Note: the PDK is modified. The flow below ran on IHP SG13G2 with a modified .lib file, in which the cells' delays, pin capacitances and power were randomly rescaled. The results are therefore not those of the original IHP SG13G2. The other PDK files (.lef, .gds, wire RC) are unchanged.

$ cat config.mk
export PLATFORM = ihp-sg13g2
export DESIGN_NAME = usb_data_tx
export DESIGN_NICKNAME = d
export VERILOG_FILES = /design/src/rtl/usb_defs.sv /design/src/rtl/usb_crc16.sv /design/src/rtl/usb_data_tx.sv
export SDC_FILE = /design/constraint.sdc
export NUM_CORES = 1
export LEC_CHECK = 0
export BUFFER_PORTS_ARGS = -buffer_cell sg13g2_buf_2
export CAP_MARGIN = 0
export CORE_MARGIN = 25
export CORE_UTILIZATION = 46
export CTS_BUF_LIST = sg13g2_buf_8 sg13g2_buf_16
export CTS_CLUSTER_SIZE = 5
export DETAILED_ROUTE_END_ITERATION = 12
export LIB_FILES = /design/modified/sg13g2_stdcell_typ_1p20V_25C.lib
export MAX_ROUTING_LAYER = Metal4
export PLACE_DENSITY = 0.68
export SYNTH_ARGS = -nofsm -noshare
export SYNTH_HDL_FRONTEND = slang
export SYNTH_SLANG_ARGS = --single-unit
$ cat constraint.sdc
create_clock -name clk -period 1.2 [get_ports clk]
set_input_delay 0.18 -clock clk [delete_from_list [all_inputs] [get_ports clk]]
set_output_delay 0.18 -clock clk [all_outputs]
set_load 0.01 [all_outputs]
$ cat src/rtl/usb_defs.sv
// usb_defs: USB constants shared by the data-packet transmitter and the receive-side CRC checker.
// Holds the PID bytes, the CRC16 parameters and the transmitter state encoding.
package usb_defs;

    localparam logic [7:0]  PID_DATA0       = 8'hC3;
    localparam logic [7:0]  PID_DATA1       = 8'h4B;
    localparam logic [15:0] CRC16_INIT      = 16'hFFFF;
    localparam logic [15:0] CRC16_POLY_REFL = 16'hA001;

    typedef enum logic [2:0] {
        S_IDLE,
        S_PID,
        S_FETCH,
        S_WAIT,
        S_DATA,
        S_CRC_LO,
        S_CRC_HI,
        S_DONE
    } txState_e;

    function automatic logic [7:0] pidFor(input logic toggle);
        return toggle ? PID_DATA1 : PID_DATA0;
    endfunction

endpackage

$ cat src/rtl/usb_crc16.sv
// usb_crc16: combinational byte-wise CRC16 update (reflected polynomial, LSB first).
// Shared between the data transmitter and the receive-side CRC checker.
module usb_crc16
    import usb_defs::*;
(
    input  logic [15:0] crc_i,
    input  logic [7:0]  data_i,
    output logic [15:0] crc_o
);

    logic [15:0] acc;

    always_comb begin
        acc = crc_i ^ {8'h00, data_i};
        for (int i = 0; i < 8; i++) begin
            acc = acc[0] ? ((acc >> 1) ^ CRC16_POLY_REFL) : (acc >> 1);
        end
    end

    assign crc_o = acc;

endmodule

$ cat src/rtl/usb_data_tx.sv
// usb_data_tx: builds IN data packets (PID, up to MAX_PKT queue bytes, CRC16) onto a valid/ready byte stream.
// Define USB_DATA_TX_RETRY_EN to add the retry input and a replay buffer for resending the last packet.
module usb_data_tx
    import usb_defs::*;
#(
    parameter int MAX_PKT = 8,
    parameter int CNT_W   = 7
) (
    input  logic             clk,
    input  logic             rst,
    input  logic             start,
    input  logic             data_toggle,
`ifdef USB_DATA_TX_RETRY_EN
    input  logic             retry,
`endif
    output logic             usb_send_queue_r_en,
    input  logic [7:0]       usb_send_queue_data_out,
    input  logic             usb_send_queue_empty,
    output logic [7:0]       tx_data,
    output logic             tx_valid,
    input  logic             tx_ready,
    output logic             tx_last,
    output logic             busy,
    output logic             pkt_done,
    output logic [CNT_W-1:0] pkt_bytes,
    output logic             pkt_short
);

    localparam logic [CNT_W-1:0] MAX_CNT = CNT_W'(MAX_PKT);

    txState_e         state_q;
    logic [CNT_W-1:0] byteCnt_q;
    logic [15:0]      crc_q;
    logic [15:0]      crcNext_d;
    logic [7:0]       fetchByte_d;
    logic             fetchMore_d;

`ifdef USB_DATA_TX_RETRY_EN
    localparam int IDX_W = (MAX_PKT > 1) ? $clog2(MAX_PKT) : 1;

    logic             replay_q;
    logic             lastToggle_q;
    logic [CNT_W-1:0] lastCnt_q;
    logic [7:0]       replayBuf_q [MAX_PKT];
    logic [IDX_W-1:0] bufIdx;

    assign bufIdx = byteCnt_q[IDX_W-1:0];

    // A replay walks the saved payload instead of the queue, for exactly the last packet's length.
    assign fetchMore_d = replay_q ? (byteCnt_q != lastCnt_q)
                                  : ((byteCnt_q != MAX_CNT) && !usb_send_queue_empty);
    assign fetchByte_d = replay_q ? replayBuf_q[bufIdx] : usb_send_queue_data_out;
    assign usb_send_queue_r_en = (state_q == S_FETCH) && fetchMore_d && !replay_q;

    always_ff @(posedge clk) begin
        if (state_q == S_WAIT && !replay_q) begin
            replayBuf_q[bufIdx] <= usb_send_queue_data_out;
        end
    end
`else
    assign fetchMore_d = (byteCnt_q != MAX_CNT) && !usb_send_queue_empty;
    assign fetchByte_d = usb_send_queue_data_out;
    assign usb_send_queue_r_en = (state_q == S_FETCH) && fetchMore_d;
`endif

    usb_crc16 u_crc (
        .crc_i  (crc_q),
        .data_i (fetchByte_d),
        .crc_o  (crcNext_d)
    );

    // tx_data doubles as the holding register, so it only changes when a byte is accepted or loaded.
    always_ff @(posedge clk or posedge rst) begin
        if (rst) begin
            state_q   <= S_IDLE;
            byteCnt_q <= '0;
            crc_q     <= CRC16_INIT;
            tx_data   <= '0;
            tx_valid  <= 1'b0;
            tx_last   <= 1'b0;
            busy      <= 1'b0;
            pkt_done  <= 1'b0;
            pkt_bytes <= '0;
            pkt_short <= 1'b0;
`ifdef USB_DATA_TX_RETRY_EN
            replay_q     <= 1'b0;
            lastToggle_q <= 1'b0;
            lastCnt_q    <= '0;
`endif
        end else begin
            pkt_done <= 1'b0;
            case (state_q)
                S_IDLE: begin
                    if (start) begin
`ifdef USB_DATA_TX_RETRY_EN
                        replay_q <= retry;
                        if (!retry) begin
                            lastToggle_q <= data_toggle;
                        end
                        tx_data <= pidFor(retry ? lastToggle_q : data_toggle);
`else
                        tx_data <= pidFor(data_toggle);
`endif
                        byteCnt_q <= '0;
                        crc_q     <= CRC16_INIT;
                        busy      <= 1'b1;
                        tx_valid  <= 1'b1;
                        state_q   <= S_PID;
                    end
                end
                S_PID, S_DATA: begin
                    if (tx_ready) begin
                        tx_valid <= 1'b0;
                        state_q  <= S_FETCH;
                    end
                end
                S_FETCH: begin
                    if (fetchMore_d) begin
                        state_q <= S_WAIT;
                    end else begin
                        tx_data  <= ~crc_q[7:0];
                        tx_valid <= 1'b1;
                        state_q  <= S_CRC_LO;
                    end
                end
                S_WAIT: begin
                    crc_q     <= crcNext_d;
                    byteCnt_q <= byteCnt_q + 1'b1;
                    tx_data   <= fetchByte_d;
                    tx_valid  <= 1'b1;
                    state_q   <= S_DATA;
                end
                S_CRC_LO: begin
                    if (tx_ready) begin
                        tx_data <= ~crc_q[15:8];
                        tx_last <= 1'b1;
                        state_q <= S_CRC_HI;
                    end
                end
                S_CRC_HI: begin
                    if (tx_ready) begin
                        tx_valid  <= 1'b0;
                        tx_last   <= 1'b0;
                        pkt_done  <= 1'b1;
                        pkt_bytes <= byteCnt_q;
                        pkt_short <= (byteCnt_q < MAX_CNT);
`ifdef USB_DATA_TX_RETRY_EN
                        lastCnt_q <= byteCnt_q;
`endif
                        state_q   <= S_DONE;
                    end
                end
                S_DONE: begin
                    busy    <= 1'b0;
                    state_q <= S_IDLE;
                end
                default: state_q <= S_IDLE;
            endcase
        end
    end

endmodule

$ cat ihp-sg13g2_excerpts/config.mk
# From ihp-sg13g2/config.mk (excerpt)
# The design's config.mk overrides what is set with ?=.
export DONT_USE_CELLS += \
sg13g2_lgcp_1 \
sg13g2_sighold \
sg13g2_slgcp_1 \
sg13g2_dfrbp_2
export IO_PLACER_V ?= Metal2
export IO_PLACER_H ?= Metal3
export CORE_MARGIN ?= 17.5
export PLACE_DENSITY ?= 0.65
export MIN_ROUTING_LAYER    ?= Metal2
export MAX_ROUTING_LAYER    ?= Metal5
$ cat ihp-sg13g2_excerpts/tech.lef
# From ihp-sg13g2/lef/sg13g2_tech.lef (excerpt)
LAYER Metal1
  TYPE ROUTING ;
  DIRECTION HORIZONTAL ;
  PITCH 0.42 ;
  WIDTH 0.16 ;
END Metal1
LAYER Metal2
  TYPE ROUTING ;
  DIRECTION VERTICAL ;
  PITCH 0.48 ;
  WIDTH 0.20 ;
END Metal2
LAYER Metal3
  TYPE ROUTING ;
  DIRECTION HORIZONTAL ;
  PITCH 0.42 ;
  WIDTH 0.20 ;
END Metal3
LAYER Metal4
  TYPE ROUTING ;
  DIRECTION VERTICAL ;
  PITCH 0.48 ;
  WIDTH 0.20 ;
END Metal4
LAYER Metal5
  TYPE ROUTING ;
  DIRECTION HORIZONTAL ;
  PITCH 0.42 ;
  WIDTH 0.20 ;
END Metal5
# From ihp-sg13g2/lef/sg13g2_stdcell.lef (excerpt)
SITE CoreSite
  CLASS CORE ;
  SIZE 0.48 BY 3.78 ;
END CoreSite
$ cat ihp-sg13g2_excerpts/setRC.tcl
# From ihp-sg13g2/setRC.tcl (excerpt)
# kohm/um and pF/um, for estimates until the routed wires are extracted.
set_layer_rc -layer Metal2 -resistance 2.53519E-03 -capacitance 1.69121E-04
set_layer_rc -layer Metal3 -resistance 1.54329E-03 -capacitance 1.82832E-04
set_layer_rc -layer Metal4 -resistance 6.31424E-04 -capacitance 1.66454E-04
set_layer_rc -layer Metal5 -resistance 6.84051E-04 -capacitance 8.57431E-05
set_wire_rc -signal -resistance 2.07259E-03 -capacitance 1.73072E-04
set_wire_rc -clock -resistance 2.48603E-03 -capacitance 1.44812E-04
$ cat ihp-sg13g2_excerpts/modified/cells.lib
/* modified .lib (not the original values) */
/* Excerpt of the modified library that the flow read. Cells: for some kinds of gate, the type with
   the most instances after synthesis of run 1. Some cells of the worst setup path after synthesis
   of run 1 are included. Delay tables are given for some arcs of that path, cut to the rows and
   columns near its slews and loads. Where several tables fit an arc's edges, the slowest sets its
   delay; tables that set no delay on this path are left out. Further tables are examples, with
   their first few index points only. Other cells, attributes and tables are omitted. */
/* /design/modified/sg13g2_stdcell_typ_1p20V_25C.lib (modified) */
library (sg13g2_stdcell_typ_1p20V_25C) {
  delay_model : table_lookup;
  capacitive_load_unit (1,pf);
  leakage_power_unit : "1pW";
  time_unit : "1ns";
  voltage_unit : "1V";
  input_threshold_pct_fall : 50;
  input_threshold_pct_rise : 50;
  nom_voltage : 1.2;
  output_threshold_pct_fall : 50;
  output_threshold_pct_rise : 50;
  slew_lower_threshold_pct_fall : 20;
  slew_lower_threshold_pct_rise : 20;
  slew_upper_threshold_pct_fall : 80;
  slew_upper_threshold_pct_rise : 80;
  power_lut_template (POWER_7x7ds1) {
    variable_1 : input_transition_time;
    variable_2 : total_output_net_capacitance;
  }
  lu_table_template (TIMING_DELAY_7x7ds1) {
    variable_1 : input_net_transition;
    variable_2 : total_output_net_capacitance;
  }
  power_lut_template (passive_POWER_7x1ds1) {
    variable_1 : input_transition_time;
  }
  cell (sg13g2_a22oi_1) {
    area : 10.8486;
    cell_leakage_power : 83.319;
    pin (Y) {
      direction : "output";
      function : "!((A1*A2)+(B1*B2))";
      timing () {
        related_pin : "A1";
        timing_sense : negative_unate;
        timing_type : combinational;
        cell_rise (TIMING_DELAY_7x7ds1) {
          index_1 ("0.0186, 0.0966");
          index_2 ("0.001, 0.0234, 0.039");
          values ( \
            "0.0492085, 0.16885, 0.250924", \
            "0.0746455, 0.199159, 0.281572" \
          );
        }
      }
    }
    pin (A1) {
      direction : "input";
      capacitance : 0.00366226;
      rise_capacitance : 0.00363507;
      fall_capacitance : 0.00368945;
    }
    pin (A2) {
      direction : "input";
      capacitance : 0.00365291;
      rise_capacitance : 0.00371353;
      fall_capacitance : 0.00359231;
    }
    pin (B1) {
      direction : "input";
      capacitance : 0.00358469;
      rise_capacitance : 0.00374656;
      fall_capacitance : 0.00342283;
    }
    pin (B2) {
      direction : "input";
      capacitance : 0.00355816;
      rise_capacitance : 0.00363297;
      fall_capacitance : 0.00348336;
    }
  }
  cell (sg13g2_and4_1) {
    area : 14.5152;
    cell_leakage_power : 132.161;
    pin (X) {
      direction : "output";
      function : "(A*B*C*D)";
      timing () {
        related_pin : "A";
        timing_sense : positive_unate;
        timing_type : combinational;
        cell_rise (TIMING_DELAY_7x7ds1) {
          index_1 ("0.0186, 0.0966");
          index_2 ("0.001, 0.0234");
          values ( \
            "0.0864751, 0.149454", \
            "0.109334, 0.172834" \
          );
        }
      }
    }
    pin (A) {
      direction : "input";
      capacitance : 0.00255935;
      rise_capacitance : 0.00254491;
      fall_capacitance : 0.00257379;
    }
    pin (B) {
      direction : "input";
      capacitance : 0.00269545;
      rise_capacitance : 0.00273268;
      fall_capacitance : 0.00265821;
    }
    pin (C) {
      direction : "input";
      capacitance : 0.00269049;
      rise_capacitance : 0.00273777;
      fall_capacitance : 0.0026432;
    }
    pin (D) {
      direction : "input";
      capacitance : 0.00269908;
      rise_capacitance : 0.00275656;
      fall_capacitance : 0.00264159;
    }
  }
  cell (sg13g2_buf_1) {
    area : 7.2576;
    cell_leakage_power : 89.3568;
    pin (X) {
      direction : "output";
      function : "A";
      timing () {
        related_pin : "A";
        timing_sense : positive_unate;
        timing_type : combinational;
        cell_rise (TIMING_DELAY_7x7ds1) {
          index_1 ("0.0186, 0.0966, 0.174");
          index_2 ("0.001, 0.0234");
          values ( \
            "0.0273355, 0.0634233", \
            "0.0456359, 0.0820754", \
            "0.0570834, 0.0939284" \
          );
        }
      }
    }
    pin (A) {
      direction : "input";
      capacitance : 0.00278397;
      rise_capacitance : 0.00282006;
      fall_capacitance : 0.00274788;
    }
  }
  cell (sg13g2_dfrbpq_1) {
    area : 48.9888;
    cell_leakage_power : 209.312;
    pin (Q) {
      direction : "output";
      function : "IQ";
      timing () {
        related_pin : "CLK";
        timing_sense : non_unate;
        timing_type : rising_edge;
        cell_rise (TIMING_DELAY_7x7ds1) {
          index_1 ("0.0186, 0.0966, 0.174");
          index_2 ("0.001, 0.0234");
          values ( \
            "0.129739, 0.183891", \
            "0.160923, 0.215553", \
            "0.182228, 0.236757" \
          );
        }
      }
    }
    pin (CLK) {
      direction : "input";
      capacitance : 0.00268659;
      rise_capacitance : 0.00288027;
      fall_capacitance : 0.00246063;
      internal_power () {
        rise_power (passive_POWER_7x1ds1) {
          index_1 ("0.0186, 0.0966");
          values ( \
            "0.0129248, 0.0124728" \
          );
        }
      }
    }
    pin (D) {
      direction : "input";
      capacitance : 0.00137703;
      rise_capacitance : 0.00136724;
      fall_capacitance : 0.00138683;
    }
    pin (RESET_B) {
      direction : "input";
      capacitance : 0.00493406;
      rise_capacitance : 0.00494369;
      fall_capacitance : 0.00492603;
    }
    ff (IQ,IQN) {
      clear : "RESET_B'";
      clocked_on : "CLK";
      next_state : "D";
    }
  }
  cell (sg13g2_inv_1) {
    area : 5.4432;
    cell_leakage_power : 30.2415;
    pin (Y) {
      direction : "output";
      function : "!(A)";
      timing () {
        related_pin : "A";
        timing_sense : negative_unate;
        timing_type : combinational;
        cell_rise (TIMING_DELAY_7x7ds1) {
          index_1 ("0.0186, 0.0966, 0.174");
          index_2 ("0.001, 0.0234, 0.039");
          values ( \
            "0.0191252, 0.0789541, 0.119167", \
            "0.0370451, 0.118462, 0.160278", \
            "0.0459971, 0.149758, 0.19645" \
          );
        }
      }
    }
    pin (A) {
      direction : "input";
      capacitance : 0.00298215;
      rise_capacitance : 0.00303597;
      fall_capacitance : 0.00292834;
    }
  }
  cell (sg13g2_mux2_1) {
    area : 18.144;
    cell_leakage_power : 118.243;
    pin (X) {
      direction : "output";
      function : "(!S*A0)+(S*A1)";
      timing () {
        related_pin : "A0";
        timing_sense : positive_unate;
        timing_type : combinational;
        cell_rise (TIMING_DELAY_7x7ds1) {
          index_1 ("0.0186, 0.0966, 0.174");
          index_2 ("0.001, 0.0234, 0.039");
          values ( \
            "0.055989, 0.106037, 0.137495", \
            "0.081157, 0.13144, 0.162967", \
            "0.0982836, 0.1492, 0.180828" \
          );
        }
      }
    }
    pin (A0) {
      direction : "input";
      capacitance : 0.00278055;
      rise_capacitance : 0.00282301;
      fall_capacitance : 0.00273808;
    }
    pin (A1) {
      direction : "input";
      capacitance : 0.00288461;
      rise_capacitance : 0.0029269;
      fall_capacitance : 0.00284232;
    }
    pin (S) {
      direction : "input";
      capacitance : 0.00505031;
      rise_capacitance : 0.00509659;
      fall_capacitance : 0.00500403;
    }
  }
  cell (sg13g2_nand3_1) {
    area : 9.072;
    cell_leakage_power : 39.2332;
    pin (Y) {
      direction : "output";
      function : "!(A*B*C)";
      timing () {
        related_pin : "A";
        timing_sense : negative_unate;
        timing_type : combinational;
        cell_rise (TIMING_DELAY_7x7ds1) {
          index_1 ("0.0186, 0.0966");
          index_2 ("0.001, 0.0234, 0.039");
          values ( \
            "0.017933, 0.062571, 0.0928382", \
            "0.0345059, 0.0926576, 0.123898" \
          );
        }
      }
    }
    pin (A) {
      direction : "input";
      capacitance : 0.002563;
      rise_capacitance : 0.00259501;
      fall_capacitance : 0.00253098;
    }
    pin (B) {
      direction : "input";
      capacitance : 0.00267845;
      rise_capacitance : 0.00277227;
      fall_capacitance : 0.00258462;
    }
    pin (C) {
      direction : "input";
      capacitance : 0.00265146;
      rise_capacitance : 0.00275922;
      fall_capacitance : 0.0025437;
    }
  }
  cell (sg13g2_nor2_1) {
    area : 7.2576;
    cell_leakage_power : 53.071;
    pin (Y) {
      direction : "output";
      function : "!(A+B)";
      timing () {
        related_pin : "A";
        timing_sense : negative_unate;
        timing_type : combinational;
        cell_rise (TIMING_DELAY_7x7ds1) {
          index_1 ("0.0186, 0.0966");
          index_2 ("0.001, 0.0234");
          values ( \
            "0.0348168, 0.143521", \
            "0.0544568, 0.169353" \
          );
        }
      }
    }
    pin (A) {
      direction : "input";
      capacitance : 0.00288865;
      rise_capacitance : 0.00286157;
      fall_capacitance : 0.00291572;
    }
    pin (B) {
      direction : "input";
      capacitance : 0.00277311;
      rise_capacitance : 0.00284313;
      fall_capacitance : 0.00270307;
    }
  }
  cell (sg13g2_o21ai_1) {
    area : 9.072;
    cell_leakage_power : 84.8488;
    pin (Y) {
      direction : "output";
      function : "!((A1+A2)*B1)";
      timing () {
        related_pin : "A2";
        timing_sense : negative_unate;
        timing_type : combinational;
        cell_fall (TIMING_DELAY_7x7ds1) {
          index_1 ("0.0186, 0.0966");
          index_2 ("0.001, 0.0234");
          values ( \
            "0.0318511, 0.108275", \
            "0.0506781, 0.13668" \
          );
        }
      }
      internal_power () {
        related_pin : "B1";
        rise_power (POWER_7x7ds1) {
          index_1 ("0.0186, 0.0966");
          index_2 ("0.001, 0.0234");
          values ( \
            "0.00124282, 0.0016197", \
            "0.00113027, 0.00144649" \
          );
        }
      }
    }
    pin (A1) {
      direction : "input";
      capacitance : 0.00367499;
      rise_capacitance : 0.00377596;
      fall_capacitance : 0.00357402;
    }
    pin (A2) {
      direction : "input";
      capacitance : 0.00364125;
      rise_capacitance : 0.00384502;
      fall_capacitance : 0.00343749;
    }
    pin (B1) {
      direction : "input";
      capacitance : 0.0034985;
      rise_capacitance : 0.00359659;
      fall_capacitance : 0.00340041;
    }
  }
  cell (sg13g2_or4_1) {
    area : 14.5152;
    cell_leakage_power : 69.501;
    pin (X) {
      direction : "output";
      function : "(A+B+C+D)";
      timing () {
        related_pin : "A";
        timing_sense : positive_unate;
        timing_type : combinational;
        cell_rise (TIMING_DELAY_7x7ds1) {
          index_1 ("0.0186, 0.0966");
          index_2 ("0.001, 0.0234, 0.039");
          values ( \
            "0.0587685, 0.119356, 0.157797", \
            "0.0962481, 0.156703, 0.195157" \
          );
        }
      }
    }
    pin (A) {
      direction : "input";
      capacitance : 0.00269136;
      rise_capacitance : 0.00270506;
      fall_capacitance : 0.00267767;
    }
    pin (B) {
      direction : "input";
      capacitance : 0.00259704;
      rise_capacitance : 0.00263354;
      fall_capacitance : 0.00256054;
    }
    pin (C) {
      direction : "input";
      capacitance : 0.00256297;
      rise_capacitance : 0.00261598;
      fall_capacitance : 0.00250996;
    }
    pin (D) {
      direction : "input";
      capacitance : 0.00247758;
      rise_capacitance : 0.00258603;
      fall_capacitance : 0.00236913;
    }
  }
  cell (sg13g2_xnor2_1) {
    area : 14.5152;
    cell_leakage_power : 126.599;
    pin (Y) {
      direction : "output";
      function : "!(A^B)";
      timing () {
        related_pin : "A";
        timing_sense : non_unate;
        timing_type : combinational;
        cell_rise (TIMING_DELAY_7x7ds1) {
          index_1 ("0.0966, 0.174");
          index_2 ("0.001, 0.0234");
          values ( \
            "0.0770215, 0.205468", \
            "0.0931044, 0.231585" \
          );
        }
      }
      timing () {
        related_pin : "B";
        timing_sense : positive_unate;
        timing_type : combinational;
        when : "A";
        cell_rise (TIMING_DELAY_7x7ds1) {
          index_1 ("0.0186, 0.0966, 0.174, 0.3294");
          index_2 ("0.001, 0.0234");
          values ( \
            "0.0639876, 0.126802", \
            "0.0943111, 0.158542", \
            "0.114378, 0.17945", \
            "0.142723, 0.210142" \
          );
        }
      }
      timing () {
        related_pin : "B";
        timing_sense : non_unate;
        timing_type : combinational;
        cell_rise (TIMING_DELAY_7x7ds1) {
          index_1 ("0.0186, 0.0966, 0.174, 0.3294");
          index_2 ("0.001, 0.0234");
          values ( \
            "0.0443116, 0.169397", \
            "0.0709128, 0.20325", \
            "0.0875959, 0.235467", \
            "0.110176, 0.291868" \
          );
        }
      }
      internal_power () {
        related_pin : "B";
        rise_power (POWER_7x7ds1) {
          index_1 ("0.0186, 0.0966, 0.174");
          index_2 ("0.001, 0.0234, 0.039");
          values ( \
            "0.00509098, 0.00506982, 0.00495432", \
            "0.00487518, 0.00497608, 0.00495156", \
            "0.00487875, 0.004985, 0.0049498" \
          );
        }
      }
    }
    pin (A) {
      direction : "input";
      capacitance : 0.00579044;
      rise_capacitance : 0.00582463;
      fall_capacitance : 0.00575626;
    }
    pin (B) {
      direction : "input";
      capacitance : 0.00524096;
      rise_capacitance : 0.0052629;
      fall_capacitance : 0.00521902;
    }
  }
  cell (sg13g2_xor2_1) {
    area : 14.5152;
    pin (X) {
      direction : "output";
      function : "(A^B)";
      timing () {
        related_pin : "A";
        timing_sense : positive_unate;
        timing_type : combinational;
        when : "!B";
        cell_rise (TIMING_DELAY_7x7ds1) {
          index_1 ("0.0966, 0.174");
          index_2 ("0.001, 0.0234");
          values ( \
            "0.10218, 0.227319", \
            "0.125595, 0.250141" \
          );
        }
      }
    }
    pin (A) {
      direction : "input";
      capacitance : 0.00591763;
      rise_capacitance : 0.00598806;
      fall_capacitance : 0.00584719;
    }
    pin (B) {
      direction : "input";
      capacitance : 0.00528968;
      rise_capacitance : 0.00537327;
      fall_capacitance : 0.00520608;
    }
  }
}
The following results are with the modified .lib, not the original.
* Word level (Yosys, flattened, before mapping)
Cells that the tools add are included.
** Storage, ports and cells
- Logic and storage cells :: 87
- Bits in registers :: 46
** Cells by class
- Order comparisons :: 1
- Bitwise operators :: 11
- Add/sub/neg operators :: 1
- Multiplexer cells :: 32
- Reduce and logical (&&, ||, !) cells :: 18
- Equal/unequal tests :: 14
** Operator list (count)
- $mux 16 :: 9
- $mux 8 :: 4
- $pmux 16 s2 :: 1
- $pmux 8 s4 :: 1
- $not 2->3 :: 8
- $pmux 3 s7 :: 1
- $not 8->8 :: 2
- $xor 16x8->16 :: 1
- $mux 3 :: 5
- $pmux 7 s2 :: 1
- $eq 3x3->1 const B :: 4
- $reduce_and 4->1 :: 3
- $ne 2x2->1 const B :: 5
- $reduce_bool 4->1 :: 2
- $add 7x1->7 const B :: 1
- $lt 7x4->1 const B :: 1
- $mux 7 :: 1
- $ne 7x4->1 const B :: 1
- $eq 3x2->1 const B :: 2
- $mux 1 :: 6
- $reduce_and 2->1 :: 3
- $reduce_bool 2->1 :: 3
- $pmux 1 s2 :: 2
- $pmux 1 s4 :: 1
- 8 further kinds :: 9

* Logic depth before layout (Yosys ltp)
Gate-level depths: netlist of run 1.
- Depth after elaboration :: 18
- Depth in mapped cells :: 8
- Gate-level depth less buffers :: 6

* Modules after synthesis
A second synthesis of run 1 with hierarchy kept.
** Second synthesis, totals
- Cell total of the unflattened synthesis :: 277
- Area total of the unflattened synthesis :: 4675.4 um^2
** By module, submodules not included
- usb_data_tx :: cells an instance 249, area an instance 4305.2 um^2, times used 1
- usb_crc16 :: cells an instance 28, area an instance 370.1 um^2, times used 1

* Worst setup path after synthesis of run 1
No wires, ideal clock.
- Path type :: input to register
- Start :: input port usb_send_queue_data_out[3]
- End :: register crc_q[0]
- Arrival :: 860 ps
- Required time :: 1100 ps
- Cell stages on the path :: 6
- Setup slack :: 240 ps
- Path through :: xnor2_1 > xor2_1 > xnor2_1 > xnor2_1 > xnor2_1 > o21ai_1
** On the way
- Word-level cells in the longest chain between the ends :: 11
** Ends and longest elaborated chain
- from (decl) :: RTL line usb_data_tx.sv:17 : input logic [7:0] usb_send_queue_data_out,
- $xor 16x8->16 * :: RTL line usb_crc16.sv:14 : acc = crc_i ^ {8'h00, data_i};
- $mux 16 * (2 in series) :: RTL line usb_crc16.sv:16 : acc = acc[0] ? ((acc >> 1) ^ CRC16_POLY_REFL) : (acc >> 1);
- $not 2->3 (no source line)
- $mux 16 * (6 in series) :: RTL line usb_crc16.sv:16
- $pmux 16 s2 * :: RTL line usb_data_tx.sv:92 : case (state_q)
- to (signal assigned) :: RTL line usb_data_tx.sv:127 : crc_q <= crcNext_d;
- to (decl) :: RTL line usb_data_tx.sv:33 : logic [15:0] crc_q;
Mark *: on every way between the ends. The rest lies on a longest branch, timed or not.
A chain may end at the register's enable or synchronous reset.

* Worst setup path after layout of run 1
- Start :: register crc_q[1]
- End :: register crc_q[0]
** On the way
- Word-level cells in the longest chain between the ends :: 11
** Ends and longest elaborated chain (RTL line)
- $xor 16x8->16 * :: usb_crc16.sv:14
- $not 2->3 (no source line)
- $mux 16 * (8 in series) :: usb_crc16.sv:16
- $pmux 16 s2 * :: usb_data_tx.sv:92
Marks and branches as above.

* Use of the excerpt's cells after synthesis of run 1
** Cells by type
- dfrbpq_1 :: count 46, area 2253.5 um^2
- o21ai_1 :: count 34, area 308.4 um^2
- nand3_1 :: count 19, area 172.4 um^2
- nor2_1 :: count 18, area 130.6 um^2
- xnor2_1 :: count 17, area 246.8 um^2
- buf_1 :: count 14, area 101.6 um^2
- mux2_1 :: count 13, area 235.9 um^2
- inv_1 :: count 13, area 70.8 um^2
- xor2_1 :: count 11, area 159.7 um^2
- a22oi_1 :: count 6, area 65.1 um^2
- and4_1 :: count 1, area 14.5 um^2
- or4_1 :: count 1, area 14.5 um^2
- types not in the excerpt (10) :: count 51, area 477.2 um^2
- total :: count 244, area 4250.9 um^2

* Slew, load and delay along the worst setup path after synthesis of run 1
No wires, ideal clock.
** Launch
- Path type :: input to register
- Input arrival :: 0.1800 ns
** Arcs
- xnor2_1 :: timing arc B to Y, transitions fall to rise, input slew 0.0000 ns, output load 0.0120 pF, arc delay 0.0984 ns, output arrival 0.2784 ns
- xor2_1 :: timing arc A to X, transitions rise to rise, input slew 0.1213 ns, output load 0.0097 pF, arc delay 0.1580 ns, output arrival 0.4364 ns
- xnor2_1 :: timing arc A to Y, transitions rise to rise, input slew 0.1066 ns, output load 0.0116 pF, arc delay 0.1408 ns, output arrival 0.5772 ns
- xnor2_1 :: timing arc A to Y, transitions rise to rise, input slew 0.1283 ns, output load 0.0091 pF, arc delay 0.1316 ns, output arrival 0.7088 ns
- xnor2_1 :: timing arc B to Y, transitions rise to rise, input slew 0.1060 ns, output load 0.0038 pF, arc delay 0.1049 ns, output arrival 0.8137 ns
- o21ai_1 :: timing arc A2 to Y, transitions rise to fall, input slew 0.0711 ns, output load 0.0014 pF, arc delay 0.0460 ns, output arrival 0.8596 ns
** End of the path
- Arrival :: 0.8596 ns
- Required time :: 1.0997 ns
- Setup slack :: 0.2400 ns

The following results are with the modified .lib, not the original.
==> qor.yml, run 1 <==
ctsRootBufferMaster: "buf_8"
grt_pass1_wl_mm: 12.20
crit_path_end: "crc_q[0]"
wl_metal3_mm: 3.433
rsz0062_at_grt: "no"
setup_violations: 0
period_minus_slack_ns: 1.081
synthTopCellsByCount: "dfrbpq_1, o21ai_1, nand3_1"
routed-via-count: 1835
finalMaxSlewViolations: 0
relSlewSlack_pct: 90.20
netlist_instances: 244
crit_path_max_incr_delay_ns: 0.17
dr.pass1.iters: 4
drtIter0Drc: 137
irDropWorstVdd_mv: 8.025
postCtsSetupBuffers: 0
synth_ff_type: "dfrbpq_1"
critPathKind: "reg -> reg"
die_h_um: 146.1
grt_start_max_net_pins: 9
start_kind: "register"
stdcell_count: 300
wirelength_mm: 7.639
routedWlPerCell_um: 25.46
rows: 25
drv_fanout: 0
finalHoldViolCount: 0
yosysTopAreaCellShare_pct: 53.01
via_per_inst: 6.117
cpMaxStageDelayCell: "dfrbpq_1"
holdCritStartpoint: "tx_data[5]"
dieArea_mm2: 0.02136
yosys_register_bits: 46
synth_fp_nets: 258
finalCritPeriodShare_pct: 90.10
ys_types: 22
metal4_length_um: 98
seq_area_frac_synth_pct: 53.01
io_pins: 35
ant_nets: 0
holdCritPathClass: "reg -> reg"
power.density_mw_per_mm2: 1243
antenna_found_initial: 0
design_area_mm2: 0.004863
htreeDepth: 3
syn_area_mm2: 0.004251
layout-drive-gt1-share_pct: 14.33
yosys.area.top_type: "dfrbpq_1"
numCtsBuffers: 9
cts.sinks: 46
final_nets: 314
drt-metal2-wl_mm: 4.108
place_inst: 289
syn_to_final_growth_pct: 14.38
maxCapViolations: 0
ys_warn_count: 1
drcViolationCount: 0
tightest_slew_ns: 0.2458
rr_worst_depth: 6
worstSetupEndpointType: "register"
start_util_pct: 47.10
tns_ns: 0
cts_buffer_depth: 2
arrival_ns: 1.07
cts_tree: "done"
diodes: 0
die_x_um: 146.1
crit_required_ns: 1.19
gp_congestion: 0.6000
synth_most_common_cell: "dfrbpq_1"
critPathLaunch: "crc_q[1]"
cts.repair.resized: 0
io_buffers: 34
r2r_setup_slack_ns: 0.12
max_freq_ghz: 0.9249
crit-reg2reg-launch: "crc_q[1]"
taps: 0
avgSynthCellArea_um2: 17.42
post_dp_cell_area_mm2: 0.004639
synth_area_leaders: "dfrbpq_1, o21ai_1, xnor2_1"
dpl.hpwl_mm: 5.769
first_global_vias: 1923
status: "finished, final reports clean"
final_util_pct: 53.87
core-area_mm2: 0.009027
grt_usage_pct: 7.042
clkTransAtPathRegs_ns: 0.02
finalClockSkew_ns: 0.002103
path_common_cell: "xnor2_1"
holdWs_ns: 0.2222
insertion_delay_ns: 0.09
worstReg2RegEnd: "crc_q[0]"
leakagePower_nw: 222.6
path_max_fanout: 3
path_cells: "xnor2_1 -> xnor2_1 -> xnor2_1 -> xnor2_1 -> xnor2_1 -> o21ai_1"
gr-total-overflow: 0
hold_buffers: 0
[area by class of cell]
type	instances	area, µm²
Fill cell	515	4164
Sequential cell	46	2253
Multi-Input combinational cell	171	1825
Timing Repair Buffer	59	489.9
Clock buffer	9	212.3
Inverter	13	70.76
Clock inverter	2	10.89
[per-stage QoR]
step	power, W	worst slack, ns
after floorplan	0.004643	0.1470
after global placement	0.005150	0.1431
after detailed placement	0.005186	0.1036
after CTS	0.006081	0.1376
after global routing	0.006399	0.05462
final	0.006046	0.1188
[worst min path at each step]
stage | to | depth (start not counted)
finish | tx_data[5] | 2
global route | state_q[2] | 2
CTS | tx_data[2] | 2
detailed placement | tx_data[2] | 2
global placement | tx_data[4] | 2
floorplan | crc_q[11] | 2
[report_power, final]
group,internal (W),switching (W)
sequential,0.00321,0.000237
clock,0.000475,0.000391
combinational,0.000671,0.00106
[routing by layer]
metal   track usage, %  vias up  share of wire (%)
Metal5               -        -                  0
Metal4               0        0                1.3
Metal3           8.029       17                 45
Metal2           12.80      831                 54
Metal1               -      987                  -
[kinds of logic (layout without fill, tap and decap cells)]
logic type | Yosys count | after routing | share of synthesized area, %
xor+xnor | 28 | 28 | 9.561
buf+inv | 27 | 83 | 4.055
flops | 46 | 46 | 53.01
simple gates | 77 | 77 | 15.54
compound gates | 53 | 53 | 12.29
mux | 13 | 13 | 5.549
[layout by cell type (no fill, tap or decap), drive strengths merged, types with 2 or more instances in the layout]
cell	count
nand2	17
xnor2	17
nor3	3
o21ai	34
nor2b	4
dfrbpq	46
a21o	4
nor2	18
nand2b	7
a221oi	3
xor2	11
buf	68
nand4	4
a21oi	6
nand3b	2
nand3	19
inv	15
mux2	13
a22oi	6
[sequential cells by signal, summed over array words and instances, names as in the netlist]
name / cells
busy: 1
tx_last: 1
state_q: 3
tx_data: 8
byteCnt_q: 7
tx_valid: 1
crc_q: 16
pkt_done: 1
pkt_short: 1
pkt_bytes: 7
[worst max-delay path, delay by kind of cell, from the launching register on]
family | cells | cell delay [ns]
AOI/OAI and AO/OA | 1 | 0.05
xor gates and xnor gates | 5 | 0.75
DFF | 1 | 0.17
No activity file was read; power rests on OpenSTA's default activity.
==> inputs of run 2 (changes only) <==
--- a/config.mk
+++ b/config.mk
@@ -7,6 +7,8 @@
 export LEC_CHECK = 0
 export BUFFER_PORTS_ARGS = -buffer_cell sg13g2_buf_2
 export CAP_MARGIN = 0
+export CELL_PAD_IN_SITES_DETAIL_PLACEMENT = 1
+export CELL_PAD_IN_SITES_GLOBAL_PLACEMENT = 1
 export CORE_MARGIN = 25
 export CORE_UTILIZATION = 46
 export CTS_BUF_LIST = sg13g2_buf_8 sg13g2_buf_16
@@ -14,7 +16,7 @@
 export DETAILED_ROUTE_END_ITERATION = 12
 export LIB_FILES = /design/modified/sg13g2_stdcell_typ_1p20V_25C.lib
 export MAX_ROUTING_LAYER = Metal4
-export PLACE_DENSITY = 0.68
+export PLACE_DENSITY_LB_ADDON = 0.1
 export SYNTH_ARGS = -nofsm -noshare
 export SYNTH_HDL_FRONTEND = slang
 export SYNTH_SLANG_ARGS = --single-unit
==> constraint.sdc (replaced) <==
create_clock -name clk -period 1.2 [get_ports clk]
set_input_delay 0.18 -clock clk [delete_from_list [all_inputs] [get_ports clk]]
set_output_delay 0.18 -clock clk [all_outputs]
set_load 0.05 [all_outputs]
The following results are with the modified .lib, not the original.
==> qor.yml, run 2 (synthesis results as in run 1) <==
drcViolationCount: 0  # unchanged
finalClockSkew_ns: 0.002821  # +0.0007184 ns
setup_violations: 0  # unchanged
seqCellArea_mm2: 0.002253  # unchanged
rows: 25  # unchanged
metal4_length_um: 59  # -40%
final_common_cell: "dfrbpq_1"
cpLargestDelayFamily: "XOR/XNOR gates"
via_per_inst: 6.053  # -1.0%
dieArea_mm2: 0.02136  # unchanged
finalMaxSlewViolations: 0  # unchanged
maxCapViolations: 0  # unchanged
path_max_fanout: 3  # unchanged
leakagePower_nw: 202.5  # -9.1%
tightest_slew_ns: 0.2901  # +0.04429 ns
dr.pass1.iters: 4  # unchanged
post_dp_cell_area_mm2: 0.004643  # about the same
place_inst: 289  # unchanged
gp_congestion: 0.6003  # about the same
rr_worst_depth: 6  # unchanged
r2r_setup_slack_ns: 0.13  # about the same
routed-via-count: 1816  # -1.0%
first_global_vias: 1979  # +2.9%
holdCritPathClass: "reg -> reg"
period_minus_slack_ns: 1.070  # -0.01114 ns
grt_usage_pct: 7.365  # +0.32 points
path_common_cell: "xnor2_1"
clkTransAtPathRegs_ns: 0.02  # about the same
reg_top3: "crc_q x16, tx_data x8"
cts_buffer_depth: 2  # unchanged
taps: 0  # unchanged
cts_tree: "done"
multi_input_area_mm2: 0.001825  # unchanged
drt-metal2-wl_mm: 3.996  # -2.7%
path_cells: "xnor2_1 -> xnor2_1 -> xnor2_1 -> xnor2_1 -> xnor2_1 -> o21ai_1"
ctsRootBufferMaster: "buf_8"
insertion_delay_ns: 0.09  # about the same
routedWlPerCell_um: 26.84  # +5.4%
finalHoldViolCount: 0  # unchanged
wirelength_mm: 8.053  # +5.4%
crit_required_ns: 1.20  # about the same
cts.repair.resized: 0  # unchanged
io_pins: 35  # unchanged
grt_pass1_wl_mm: 12.69  # +3.9%
arrival_ns: 1.07  # about the same
diodes: 0  # unchanged
core-area_mm2: 0.009027  # unchanged
io_buffers: 34  # unchanged
worstSetupEndpointType: "register"
critPathKind: "reg -> reg"
power.density_mw_per_mm2: 1305  # +4.9%
regMostFlops: "crc_q"
layout-drive-gt1-share_pct: 15.00  # +0.67 points
start_kind: "register"
crit_path_max_incr_delay_ns: 0.18  # about the same
drv_fanout: 0  # unchanged
crit_buf_inv: 0  # unchanged
die_h_um: 146.1  # unchanged
worstHoldPathCells: 2  # unchanged
htreeDepth: 3  # unchanged
ant_nets: 0  # unchanged
stdcell_count: 300  # unchanged
hold_buffers: 0  # unchanged
design_area_mm2: 0.004866  # about the same
irDropWorstVdd_mv: 11.30  # +41%
grt_start_max_net_pins: 9  # unchanged
critical_path_depth: 6  # unchanged
cts.sinks: 46  # unchanged
antenna_found_initial: 0  # unchanged
status: "finished, final reports clean"
postCtsSetupBuffers: 0  # unchanged
rsz0062_at_grt: "no"
numCtsBuffers: 9  # unchanged
largest_register_ff_count: 16  # unchanged
top_layer: "Metal4"
finalCritPeriodShare_pct: 89.17  # -0.93 points
start_util_pct: 47.10  # unchanged
relSlewSlack_pct: 88.43  # -1.8 points
die_x_um: 146.1  # unchanged
final_cell_mix: "dfrbpq_1, buf_2, o21ai_1, buf_1, nand3_1"
tns_ns: 0  # unchanged
max_freq_ghz: 0.9346  # +1.0%
dpl.hpwl_mm: 6.253  # +8.4%
drtIter0Drc: 105  # -23%
wl_metal3_mm: 3.998  # +16%
num-fill-cells: 599  # +16%
gr-total-overflow: 0  # unchanged
syn_to_final_growth_pct: 14.47  # about the same
cpMaxStageDelayCell: "xnor2_1"
final_nets: 314  # unchanged
[run 2: cell types whose count changed in the layout (fill, tap and decap cells not counted)]
cell,before,now
buf_2,34,36
buf_1,25,23
[run 2: area by class of cell]
type	count	share of cell area, %
Clock inverter	2	0.2237
Inverter	13	1.454
Multi-Input combinational cell	171	37.51
Timing Repair Buffer	59	10.14
Sequential cell	46	46.31
Clock buffer	9	4.362
[run 2: power by group]
group / internal, W / switching [W] / total (W)
combinational: 0.000678 / 0.00136 / 0.00204
clock: 0.000475 / 0.000404 / 0.000879
sequential: 0.00321 / 0.000222 / 0.00343
total: 0.00436 / 0.00199 / 0.00635
[run 2: final timing paths]
| kind | start | endpoint |
|---|---|---|
| hold / removal | tx_data[5] | tx_data[5] |
| setup / recovery | crc_q[0] | crc_q[0] |
| max in group asynchronous | rst | tx_data[5] |
| hold reg to reg | tx_data[5] | tx_data[5] |
| setup reg to reg | crc_q[0] | crc_q[0] |
| min in group asynchronous | rst | pkt_bytes[4] |
[run 2: per-layer routing]
metal	vias up	global-route usage, %
Metal1	987	-
Metal2	820	12.05
Metal3	9	9.422
Metal4	0	0
Metal5	-	-
[run 2: through the flow]
| stage | util, % | hold WS [ns] | power [W] | setup slack, ns |
|---|---|---|---|---|
| after floorplan | - | 0.2115 | 0.004922 | 0.1470 |
| after global placement | 51.44 | 0.2162 | 0.005464 | 0.1173 |
| after detailed placement | 51.44 | 0.2202 | 0.005504 | 0.08559 |
| after CTS | 53.91 | 0.2236 | 0.006418 | 0.1155 |
| after global routing | 53.91 | 0.2271 | 0.006734 | 0.005288 |
| final | 53.91 | 0.2211 | 0.006350 | 0.1300 |
[run 2: worst register-to-register path, stage delays in order, from the launching register on]
cell and delay (ns):
dfrbpq_1 0.17, xnor2_1 0.14, xnor2_1 0.18, xnor2_1 0.16, xnor2_1 0.16, xnor2_1 0.11
o21ai_1 0.05
